### src/rtl/tt_sweep_pkg.sv
// Shared definitions for the exhaustive truth-table sweeper.
//   sweep_state_t : sweep FSM states (IDLE, SETTLE, FINISH)
//   N_IN_MAX      : largest supported number of DUT inputs
//   HOLD_MIN      : smallest supported per-vector hold time in cycles
package tt_sweep_pkg;

  typedef enum logic [1:0] {
    IDLE   = 2'd0,
    SETTLE = 2'd1,
    FINISH = 2'd2
  } sweep_state_t;

  localparam int N_IN_MAX = 8;
  localparam int HOLD_MIN = 1;

endpackage

### src/rtl/tt_sweeper_hold_timer.sv
// tt_hold_timer: loadable down-counter that saturates at zero.
// Ports:
//   clk, rst_n : clock and asynchronous active-low reset
//   load       : load load_val (has priority over counting)
//   load_val   : reload value
//   en         : count down by one while non-zero
//   expire     : high while the count is zero
module tt_hold_timer #(
  parameter int W = 2
) (
  input  logic         clk,
  input  logic         rst_n,
  input  logic         load,
  input  logic [W-1:0] load_val,
  input  logic         en,
  output logic         expire
);

  logic [W-1:0] count;

  // Reload beats counting so a new vector always gets its full hold time.
  always_ff @(posedge clk or negedge rst_n) begin
    if (!rst_n) begin
      count <= '0;
    end else if (load) begin
      count <= load_val;
    end else if (en && (count != '0)) begin
      count <= count - W'(1);
    end
  end

  assign expire = (count == '0);

endmodule

### src/rtl/tt_sweeper.sv
// tt_sweeper: walks every input vector 0 .. 2**N_IN-1, holds each for HOLD
// cycles, samples dut_out on the last hold cycle and compares it against
// the EXPECT truth table.
// Parameters: N_IN (1..8), HOLD (>=1), EXPECT (bit i = f(i)).
// Ports:
//   clk, rst_n     : clock, asynchronous active-low reset
//   start          : begin a sweep (only looked at in IDLE)
//   dut_out        : DUT response to stim
//   stim           : vector driven to the DUT (MSB = input A)
//   busy           : sweep in progress
//   done           : one-cycle pulse at the end of a sweep
//   pass           : last sweep had no mismatches
//   err_cnt        : mismatch count
//   first_err_vld  : at least one mismatch seen
//   first_err_idx  : index of the first mismatch
//   observed       : captured DUT truth table (only with TT_SWEEP_CAPTURE_EN)
module tt_sweeper
  import tt_sweep_pkg::*;
#(
  parameter int                 N_IN   = 4,
  parameter int                 HOLD   = 20,
  parameter logic [2**N_IN-1:0] EXPECT = '0
) (
  input  logic              clk,
  input  logic              rst_n,
  input  logic              start,
  input  logic              dut_out,
  output logic [N_IN-1:0]   stim,
  output logic              busy,
  output logic              done,
  output logic              pass,
  output logic [N_IN:0]     err_cnt,
  output logic              first_err_vld,
  output logic [N_IN-1:0]   first_err_idx
`ifdef TT_SWEEP_CAPTURE_EN
  ,
  output logic [2**N_IN-1:0] observed
`endif
);

  localparam int              TW     = $clog2(HOLD) + 1;
  localparam logic [TW-1:0]   RELOAD = TW'(HOLD - 1);
  localparam logic [N_IN-1:0] LAST   = '1;

  if ((N_IN < 1) || (N_IN > N_IN_MAX)) begin : g_bad_n_in
    $error("tt_sweeper: N_IN out of range");
  end
  if (HOLD < HOLD_MIN) begin : g_bad_hold
    $error("tt_sweeper: HOLD below minimum");
  end

  sweep_state_t state, state_next;
  logic         sample;
  logic         expire;
  logic         mismatch;
  logic         timer_load;
  logic         kick;

  assign kick       = (state == IDLE) && start;
  assign mismatch   = (dut_out != EXPECT[stim]);
  assign timer_load = kick || (sample && (stim != LAST));

  tt_hold_timer #(.W(TW)) u_timer (
    .clk      (clk),
    .rst_n    (rst_n),
    .load     (timer_load),
    .load_val (RELOAD),
    .en       (state == SETTLE),
    .expire   (expire)
  );

  always_ff @(posedge clk or negedge rst_n) begin
    if (!rst_n) begin
      state <= IDLE;
    end else begin
      state <= state_next;
    end
  end

  // A vector is sampled on the cycle its hold timer reads zero; the last
  // sample moves the sweep to FINISH where done is pulsed.
  always_comb begin
    state_next = state;
    busy       = 1'b0;
    done       = 1'b0;
    sample     = 1'b0;
    case (state)
      IDLE: begin
        if (start) state_next = SETTLE;
      end
      SETTLE: begin
        busy = 1'b1;
        if (expire) begin
          sample = 1'b1;
          if (stim == LAST) state_next = FINISH;
        end
      end
      FINISH: begin
        busy       = 1'b1;
        done       = 1'b1;
        state_next = IDLE;
      end
      default: state_next = IDLE;
    endcase
  end

  // pass is computed on the final sample edge, from the count including
  // that last comparison, so it is already valid during the done cycle.
  always_ff @(posedge clk or negedge rst_n) begin
    if (!rst_n) begin
      stim          <= '0;
      pass          <= 1'b0;
      err_cnt       <= '0;
      first_err_vld <= 1'b0;
      first_err_idx <= '0;
    end else if (kick) begin
      stim          <= '0;
      pass          <= 1'b0;
      err_cnt       <= '0;
      first_err_vld <= 1'b0;
      first_err_idx <= '0;
    end else if (sample) begin
      if (mismatch) begin
        err_cnt <= err_cnt + (N_IN+1)'(1);
        if (!first_err_vld) begin
          first_err_vld <= 1'b1;
          first_err_idx <= stim;
        end
      end
      if (stim == LAST) begin
        pass <= !mismatch && (err_cnt == '0);
      end else begin
        stim <= stim + N_IN'(1);
      end
    end else if (state == FINISH) begin
      stim <= '0;
    end
  end

`ifdef TT_SWEEP_CAPTURE_EN
  always_ff @(posedge clk or negedge rst_n) begin
    if (!rst_n) begin
      observed <= '0;
    end else if (kick) begin
      observed <= '0;
    end else if (sample) begin
      observed[stim] <= dut_out;
    end
  end
`endif

endmodule

### config.mk
export PLATFORM = asap7
export DESIGN_NAME = tt_sweeper
export DESIGN_NICKNAME = d
export VERILOG_FILES = /design/src/rtl/tt_sweep_pkg.sv /design/src/rtl/tt_sweeper_hold_timer.sv /design/src/rtl/tt_sweeper.sv
export SDC_FILE = /design/constraint.sdc
export NUM_CORES = 1
export LEC_CHECK = 0
export CELL_PAD_IN_SITES_DETAIL_PLACEMENT = 0
export CELL_PAD_IN_SITES_GLOBAL_PLACEMENT = 1
export CORE_ASPECT_RATIO = 1.4
export CORE_UTILIZATION = 53
export CORNER = TC
export DETAILED_ROUTE_END_ITERATION = 10
export DONT_BUFFER_PORTS = 1
export PLACE_DENSITY = 0.9
export SLEW_MARGIN = 20
export SYNTH_ARGS = -nofsm -noshare
export SYNTH_HDL_FRONTEND = slang
export SYNTH_SLANG_ARGS = --single-unit
### constraint.sdc
# times in ps, capacitances in fF
create_clock -name clk -period 376 [get_ports clk]
set_input_delay 37.6 -clock clk [delete_from_list [all_inputs] [get_ports clk]]
set_output_delay 37.6 -clock clk [all_outputs]
set_load 5 [all_outputs]
==> impl_metrics.csv, run 1 <==
group,metric,value,unit
sta,drv_slew,0,
logic_synthesis,synth_flop_cell,"DFFASRHQNx1",
sta,max_slew_margin,69.75,%
logic_synthesis,synth_top_area_share,45.23,%
setup_path,slowest_stage,"DFFASRHQNx1",
placement,gp_congestion,0.5167,
logic_synthesis,synth_top_cells_by_area,"DFFASRHQNx1 45%, INVx1 5.2%, AND3x1 4.5%, AOI211x1 4.5%, AND2x2 3.6%",
setup_path,crit_type,"flop to output port",
power_and_ir_drop,power_leakage,0.01357,µW
clocking,path_clk_slew,38,ps
logic_synthesis,async_flop_share,100.0,%
logic_synthesis,ys_ff_latch,23,
power_and_ir_drop,combPwrFrac,46.5,%
sta,tns,0,ps
setup_path,cp-start-kind,"flop",
clocking,cts_buffer_depth,2,
clocking,hold_buffers,2,
drt,wl_m4,29,µm
logic_synthesis,synthTopCellsByCount,"23 x DFFASRHQNx1, 23 x INVx1, 10 x AND3x1",
clocking,tritoncts,"built",
floorplanning,ios,21,
finish,area_delta_synth_final,11.72,%
global_route,grt_max_degree,24,
flow_run,drv_cap,0,
floorplanning,core_area,35.25,µm²
power_and_ir_drop,switchingPower,124.0,µW
hold_path,min_path_type,"input pin to flop",
drt,drtIter0Drc,36,
sta,fin_crit_sh,78.77,%
clocking,cts_resized,0,
placement,detailed_place_hpwl,264.8,µm
clocking,cts_buffers,3,
finish,n_antenna_cell,0,
finish,finalInstanceArea,21.53,µm²
power_and_ir_drop,powerDensity,12580,mW/mm²
finish,fin_nets,161,
floorplanning,dieArea,64.81,µm²
clocking,clock_sinks,23,
setup_path,cp-end-kind,"output port",
sta,setup_slack,79.83,ps
setup_path,cp_max_fo,9,
power_and_ir_drop,p_int,146.8,µW
finish,drive_gt1_share,18.59,%
floorplanning,core.rowCount,26,
finish,multiInputGateArea,8.850,µm²
power_and_ir_drop,sequentialPowerShare,41.7,%
power_and_ir_drop,power_frac_clock,11.8,%
placement,post-place-ws,110.9,ps
sta,finalSetupViolCount,0,
sta,rsz0062_at_grt,"false",
sta,fin_worst_skew,4.945,ps
floorplanning,fp.dieH,9.134,µm
sta,clock.fmax,3.376,GHz
setup_path,cp.arrival,259,ps
clocking,cts_setup_buffers,0,
drt,drc_errors,0,
clocking,cts-root-buf,"BUFx2",
sta,worst_pin_slew,96.80,ps
logic_synthesis,ys_types,28,
drt,wl_m3,190,µm
finish,ff_latch_area,8.719,µm²
global_route,grt_pass1_wl,556,µm
floorplanning,start_util,54.67,%
global_route,grt_pass1_vias,1240,
clocking,htreeDepth,1,
power_and_ir_drop,swShare,45.80,%
global_route,gr-total-overflow,0,
drt,ant_nets,0,
setup_path,crit_chain,"INVx1 -> AND2x2 -> OR2x2",
logic_synthesis,synth.yosys.seq_area_share,45.23,%
placement,numPortBuffers,0,
drt,wl,342,µm
logic_synthesis,syn_area_per_cell,0.1438,µm²
setup_path,cpPeakStageDelay,96,ps
floorplanning,die_w,7.096,µm
drt,vias,1272,
logic_synthesis,syn_area,19.28,µm²
clocking,clock_latency,48,ps
power_and_ir_drop,ir_worst_vdd,4229,µV
setup_path,worstPathRequired,338,ps
drt,wl_m2,110,µm
drt,routedWlPerCell,1.644,µm
sta,hold_viol_final,0,
global_route,grt_use_total,6.619,%
logic_synthesis,synth_cells,134,
logic_synthesis,yosys.area.top_type,"DFFASRHQNx1",
placement,placed_cell_area,21.10,µm²
logic_synthesis,synth_warnings,1,
sta,finalCriticalPeriod,296.2,ps
drt,drt_first_pass_iters,2,
outcome,status,"completed",
drt,avgViaCountPerCell,6.115,
finish,final.fill_count,197,
[power groups by stage]
stage               Clock, µW  Combinational [µW]  Sequential, µW
global placement            0                 123             115
finish                   31.8                 126             113
floorplan                   0                 130             105
detailed placement          0                 124             115
CTS                      32.0                 126             113
global route             33.7                 132             115
[worst max-delay path: cells and delay by family (launching register included)]
kind | cells | cell delay [ps]
buffers and inverters | 1 | 38
and+or+nand+nor | 2 | 74
DFF | 1 | 96
[cell families after synthesis]
logic type	synth area share [%]
flops	45.23
buf+inv	8.623
other cells	0.2269
compound gates	18.91
simple gates	25.34
xor+xnor	1.664
[cell usage in the layout (no fill, tap or decap), drive strengths merged]
cell type  count
NAND2          6
OAI22          1
AND5           2
OR4            1
XNOR2          2
AO32           1
OR5            4
AO31           1
AND3          10
OAI21          4
BUF            6
AOI21          5
OA21           5
TIEHI         23
OR2            1
NOR2           5
NAND3          1
DFFASRHQN     23
AOI211         5
INV           23
AO21           8
AND2           8
OR3            4
AND4           7
[cell type report]
type,count,area share (%)
inverter,23,4.672
tie,23,4.672
tap,52,7.041
timing repair buffer,2,0.6770
clock buffer,4,1.354
multi-input combinational,81,41.10
sequential,23,40.49
[path summary, 6_finish.rpt]
kind	start	endpoint	slack, ps	cells after the start
max reg2reg	u_timer.count[3]$_DFFE_PN0P_	u_timer.count[0]$_DFFE_PN0P_	103	4
max in group asynchronous	rst_n	first_err_idx[2]$_DFFE_PN0P_	338	2
min reg2reg	first_err_idx[2]$_DFFE_PN0P_	first_err_idx[2]$_DFFE_PN0P_	62	1
min in group asynchronous	rst_n	u_timer.count[4]$_DFFE_PN0P_	12	2
max	state[1]$_DFFE_PN0P_	busy	80	3
min	dut_out	err_cnt[4]$_DFFE_PN0P_	6	3
[flip-flops by register name (all words and copies together), names as in the netlist]
name and count:
first_err_vld 1, state 2, pass 1, u_timer.count 6, stim 4, first_err_idx 4, err_cnt 5
[per-stage QoR]
stage / util (%) / hold slack, ps / power [µW] / std cells
floorplan: - / 16.44 / 234.6 / 156
global placement: 59.84 / 16.85 / 237.5 / 202
detailed placement: 59.84 / 16.91 / 239.6 / 202
CTS: 61.08 / 5.822 / 271.7 / 208
global route: 61.08 / 5.558 / 281.3 / 208
finish: 61.08 / 6.378 / 270.9 / 208
[routing by layer]
layer  global-route usage, %  vias to the layer above  share of wire (%)
M4                     2.329                       13                8.5
M2                     12.40                      726                 32
M1                         -                      481                  -
M7                         0                        -                  0
M3                     14.88                       52                 56
M5                     2.193                        0                3.2
M6                         0                        0                  0
Note: power is estimated with default switching activity, not from simulation.
==> inputs of run 2 (changes only) <==
--- a/config.mk
+++ b/config.mk
@@ -8,11 +8,11 @@
 export CELL_PAD_IN_SITES_DETAIL_PLACEMENT = 0
 export CELL_PAD_IN_SITES_GLOBAL_PLACEMENT = 1
 export CORE_ASPECT_RATIO = 1.4
-export CORE_UTILIZATION = 53
+export CORE_UTILIZATION = 45
 export CORNER = TC
 export DETAILED_ROUTE_END_ITERATION = 10
 export DONT_BUFFER_PORTS = 1
-export PLACE_DENSITY = 0.9
+export PLACE_DENSITY = 0.83
 export SLEW_MARGIN = 20
 export SYNTH_ARGS = -nofsm -noshare
 export SYNTH_HDL_FRONTEND = slang
==> constraint.sdc (replaced) <==
# times in ps, capacitances in fF
create_clock -name clk -period 251 [get_ports clk]
set_input_delay 25.1 -clock clk [delete_from_list [all_inputs] [get_ports clk]]
set_output_delay 25.1 -clock clk [all_outputs]
set_load 5 [all_outputs]
==> impl_metrics.csv, run 2 (synthesized netlist as in run 1, its figures left out) <==
group,metric,value,unit
setup_path,ff2ff_setup_slack,8,ps
sta,max_slew_margin,76.94,%
setup_path,cp-end-kind,"output port",
setup_path,crit_chain,"INVx2 -> BUFx3 -> AND2x2 -> OR2x6",
sta,finalCriticalPeriod,244.6,ps
finish,area_delta_synth_final,24.13,%
drt,routedWlPerCell,1.496,µm
setup_path,cpPeakStageDelay,72,ps
finish,ff_latch_area,8.719,µm²
global_route,gr-total-overflow,0,
clocking,htreeDepth,1,
flow_run,drv_cap,0,
power_and_ir_drop,powerDensity,19260,mW/mm²
floorplanning,start_util,46.75,%
setup_path,worstPathRequired,226,ps
drt,drtIter0Drc,28,
drt,avgViaCountPerCell,5.754,
setup_path,cp-start-kind,"flop",
floorplanning,dieArea,73.37,µm²
sta,tns,0,ps
finish,top_register,"u_timer.count",
global_route,grt_max_degree,18,
clocking,clock_sinks,23,
finish,fin_nets,185,
drt,drt_first_pass_iters,2,
clocking,cts-root-buf,"BUFx2",
placement,detailed_place_hpwl,273.6,µm
floorplanning,die_w,7.531,µm
global_route,grt_pass1_vias,1360,
floorplanning,core_area,41.23,µm²
finish,drive_gt1_share,30.00,%
finish,multiInputGateArea,8.938,µm²
sta,drv_slew,0,
drt,wl,353,µm
finish,final.fill_count,256,
placement,numPortBuffers,0,
finish,reg_top3,"u_timer.count: 6 flops, err_cnt: 5 flops",
global_route,grt_pass1_wl,605,µm
placement,gp_congestion,0.5084,
sta,worst_pin_slew,73.81,ps
clocking,cts_buffer_depth,2,
power_and_ir_drop,finalPower,460.9,µW
drt,wl_m2,126,µm
setup_path,cp_max_fo,5,
clocking,cts_buffers,3,
sta,fin_worst_skew,4.305,ps
finish,n_antenna_cell,0,
drt,wl_m4,25,µm
power_and_ir_drop,ir_worst_vdd,6998,µV
global_route,grt_use_total,6.166,%
sta,finalSetupViolCount,0,
setup_path,cp.arrival,220,ps
sta,clock.fmax,4.088,GHz
power_and_ir_drop,power_leakage,0.01766,µW
floorplanning,fp.dieH,9.743,µm
drt,wl_m3,189,µm
setup_path,slowest_stage,"DFFASRHQNx1",
hold_path,min_path_type,"input pin to flop",
finish,mostFrequentLayoutCells,"23 x DFFASRHQNx1, 23 x TIEHIx1, 22 x INVx1, 20 x BUFx3, 10 x AND3x1",
drt,ant_nets,0,
floorplanning,core.rowCount,28,
setup_path,critPathTopFamily,"flip-flops",
sta,fin_crit_sh,97.45,%
clocking,tritoncts,"built",
sta,timing.hold.ws,3.422,ps
sta,hold_viol_final,0,
outcome,status,"completed",
finish,largest_reg_flops,6,
clocking,path_clk_slew,39,ps
setup_path,crit_type,"flop to output port",
drt,drc_errors,0,
sta,rsz0062_at_grt,"false",
floorplanning,ios,21,
setup_path,cp.buffers_inverters,2,
clocking,clock_latency,49,ps
drt,vias,1358,
[run 2: cell types whose count changed in the layout (fill, tap and decap cells not counted)]
cell    before  now
BUFx3        0   20
BUFx2        6    9
BUFx10       0    1
INVx1       23   22
INVx2        0    1
OR2x2        1    0
OR2x6        0    1
[run 2: metrics by stage]
stage | instances | utilization, % | cell area, µm² | setup WS (ps)
after floorplan | 156 | - | 20.24 | 3.141
final | 236 | 58.03 | 23.93 | 6.404
after CTS | 236 | 57.81 | 23.84 | 4.267
after global placement | 225 | 55.48 | 22.88 | 15.77
after detailed placement | 225 | 55.48 | 22.88 | 11.10
after global routing | 236 | 58.03 | 23.93 | 0.1230
[run 2: worst register-to-register path: stages (launching register included)]
cell	delay, ps
DFFASRHQNx1	68
AND4x2	44
AND4x2	62
AO21x1	35
AO21x1	21
[run 2: path summary, 6_finish.rpt]
kind                                              startpoint                            to  cells after the start
worst max-delay path                    state[0]$_DFFE_PN0P_                          busy                      4
worst min-delay path                                 dut_out        err_cnt[4]$_DFFE_PN0P_                      2
worst max register to register  u_timer.count[3]$_DFFE_PN0P_  u_timer.count[0]$_DFFE_PN0P_                      4
worst min register to register  first_err_idx[0]$_DFFE_PN0P_  first_err_idx[0]$_DFFE_PN0P_                      1
max in group asynchronous                              rst_n     first_err_vld$_DFFE_PN0P_                      4
min in group asynchronous                              rst_n        err_cnt[4]$_DFFE_PN0P_                      3
[run 2: metal layers]
layer	track usage, %	vias up	part of all wire (%)
M5	2.150	0	3.1
M6	0	0	0
M4	1.671	11	7.1
M1	-	528	-
M2	13.04	755	36
M7	0	-	0
M3	13.00	64	54
[run 2: power breakdown]
part	leakage (µW)	switching (µW)	internal (µW)
Combinational	0.0136	138	110
Sequential	0.00353	24.0	127
Clock	0.000512	33.3	29.1
Total	0.0177	195	266
[run 2: repair_timing]
item,in CTS,in global routing
setup buffers,1,0
setup endpoints to repair,1,2
resized for setup,1,1
pin swaps,0,1
hold buffers,6,0
hold endpoints to repair,27,0
[run 2: layout make-up]
cell class / instances / area share, %
Sequential cell: 23 / 36.44
Multi-Input combinational cell: 81 / 37.36
Clock buffer: 4 / 1.767
Tap cell: 56 / 6.825
Timing Repair Buffer: 26 / 9.141
Inverter: 23 / 4.266
Tie cell: 23 / 4.205
==> inputs of run 3 (changes only) <==
--- a/config.mk
+++ b/config.mk
@@ -8,11 +8,13 @@
 export CELL_PAD_IN_SITES_DETAIL_PLACEMENT = 0
 export CELL_PAD_IN_SITES_GLOBAL_PLACEMENT = 1
 export CORE_ASPECT_RATIO = 1.4
-export CORE_UTILIZATION = 45
+export CORE_MARGIN = 2.5
+export CORE_UTILIZATION = 40
 export CORNER = TC
 export DETAILED_ROUTE_END_ITERATION = 10
 export DONT_BUFFER_PORTS = 1
-export PLACE_DENSITY = 0.83
+export PLACE_DENSITY = 0.76
+export SKIP_CTS_REPAIR_TIMING = 1
 export SLEW_MARGIN = 20
 export SYNTH_ARGS = -nofsm -noshare
 export SYNTH_HDL_FRONTEND = slang
==> impl_metrics.csv, run 3 (synthesized netlist as in run 1, its figures left out) <==
group,metric,value,unit
outcome,status,"completed",
floorplanning,core.rowCount,29,
drt,drtIter0Drc,51,
sta,fin_crit_sh,97.18,%
hold_path,min_path_type,"input pin to flop",
clocking,htreeDepth,1,
global_route,grt_max_degree,24,
setup_path,cp-end-kind,"flop",
floorplanning,core_area,45.24,µm²
power_and_ir_drop,switchingPower,196.6,µW
sta,finalSetupViolCount,0,
finish,area_delta_synth_final,24.13,%
clocking,cts_buffer_depth,2,
global_route,grt.busiest_layer,"M3",
placement,gp_congestion,0.4772,
setup_path,cp-start-kind,"flop",
setup_path,reg2reg_depth,4,
sta,finalCriticalPeriod,243.9,ps
placement,detailed_place_hpwl,343.7,µm
sta,tns,0,ps
clocking,path_clk_slew,40,ps
setup_path,cp.buffers_inverters,0,
placement,numPortBuffers,0,
global_route,m3_usage,8.084,%
finish,fin_nets,187,
drt,ant_nets,0,
clocking,clock_sinks,23,
global_route,gr-total-overflow,0,
setup_path,crit_top_cell,"AND4x2",
power_and_ir_drop,swShare,44.07,%
sta,setup_slack,7.085,ps
floorplanning,fp.dieH,13.21,µm
power_and_ir_drop,finalPower,446.1,µW
global_route,m4_usage,1.700,%
sta,fin_worst_skew,5.684,ps
finish,largest_reg_flops,6,
setup_path,crit_type,"flop to flop",
setup_path,crit_chain,"AND4x2 -> AND4x2 -> AND3x1 -> OA21x2",
clocking,cts_buffers,3,
power_and_ir_drop,powerDensity,18650,mW/mm²
drt,drc_errors,0,
global_route,grt_pass1_vias,1298,
setup_path,cp_max_fo,13,
sta,timing.hold.ws,4.588,ps
setup_path,slowest_stage,"DFFASRHQNx1",
floorplanning,die_w,10.87,µm
drt,vias,1369,
drt,routedWlPerCell,1.754,µm
sta,clock.fmax,4.100,GHz
global_route,grt_pass1_wl,653,µm
setup_path,worst-path-stages,4,
power_and_ir_drop,power_frac_clock,10.8,%
finish,top_register,"u_timer.count",
placement,post-place-ws,11.30,ps
power_and_ir_drop,p_int,249.5,µW
power_and_ir_drop,combPwrFrac,55.6,%
clocking,tritoncts,"built",
power_and_ir_drop,ir_worst_vdd,8231,µV
drt,wl,421,µm
setup_path,cpPeakStageDelay,66,ps
power_and_ir_drop,sequentialPowerShare,33.6,%
sta,max_slew_margin,72.23,%
global_route,grtUsagem2,6.088,%
floorplanning,dieArea,143.6,µm²
clocking,cts-root-buf,"BUFx2",
finish,n_antenna_cell,0,
sta,worst_pin_slew,88.86,ps
drt,drt_first_pass_iters,2,
floorplanning,ios,21,
clocking,clock_latency,49,ps
finish,final.fill_count,241,
hold_path,whs_path_depth,2,
finish,mostFrequentLayoutCells,"23 x INVx1, 23 x DFFASRHQNx1, 23 x TIEHIx1, 22 x BUFx3",
drt,avgViaCountPerCell,5.704,
floorplanning,start_util,42.60,%
sta,drv_slew,0,
setup_path,critPathTopFamily,"simple AND/OR/NAND/NOR gates",
global_route,grt_use_total,3.471,%
flow_run,drv_cap,0,
finish,reg_top3,"u_timer.count: 6 flops, err_cnt: 5 flops",
sta,rsz0062_at_grt,"false",
setup_path,cp.arrival,278,ps
sta,hold_viol_final,0,
setup_path,worstPathRequired,285,ps
power_and_ir_drop,power_leakage,0.01762,µW
finish,drive_gt1_share,30.22,%
-- run 3: path summary, 6_finish.rpt --
check                                             startpoint                           end  slack (ps)
worst min register to register  first_err_idx[1]$_DFFE_PN0P_  first_err_idx[1]$_DFFE_PN0P_          61
max in group asynchronous                              rst_n        err_cnt[2]$_DFFE_PN0P_         175
worst min-delay path                                 dut_out        err_cnt[4]$_DFFE_PN0P_           5
worst max-delay path            u_timer.count[3]$_DFFE_PN0P_        err_cnt[2]$_DFFE_PN0P_           7
min in group asynchronous                              rst_n        err_cnt[1]$_DFFE_PN0P_           9
worst max register to register  u_timer.count[3]$_DFFE_PN0P_        err_cnt[2]$_DFFE_PN0P_           7
-- run 3: worst reg2reg max path: cells and delay by family (launching register included) --
kind | cells | stage delay [ps]
and+or+nand+nor | 3 | 144
AOI/OAI and AO/OA | 1 | 21
DFF | 1 | 66
-- run 3: stage by stage --
stage | instances | cell area [µm²] | util, %
after floorplan | 156 | 20.24 | -
after global placement | 228 | 23.02 | 50.89
after detailed placement | 228 | 23.02 | 50.89
after CTS | 232 | 23.31 | 51.53
after global routing | 240 | 23.93 | 52.88
final | 240 | 23.93 | 52.88
-- run 3: power groups by stage --
stage	logic, µW	registers, µW	clock network, µW
floorplan	194	157	0
CTS	246	151	48.8
detailed placement	245	154	0
global placement	243	153	0
finish	248	150	48.1
global route	260	153	52.1
-- run 3: layout make-up --
cell class                 count  area (µm²)  area share, %
clock buffer                   4      0.2916          1.219
tie                           23       1.006          4.205
multi-input combinational     81       8.850          36.99
tap                           58       1.691          7.069
timing repair buffer          28       2.362          9.872
sequential                    23       8.719          36.44
inverter                      23       1.006          4.205
-- run 3: layer usage --
layer / vias up / routed length, µm
M7: - / 0
M6: 0 / 0
M5: 0 / 7
M4: 10 / 32
M3: 64 / 231
M2: 763 / 150
M1: 532 / -
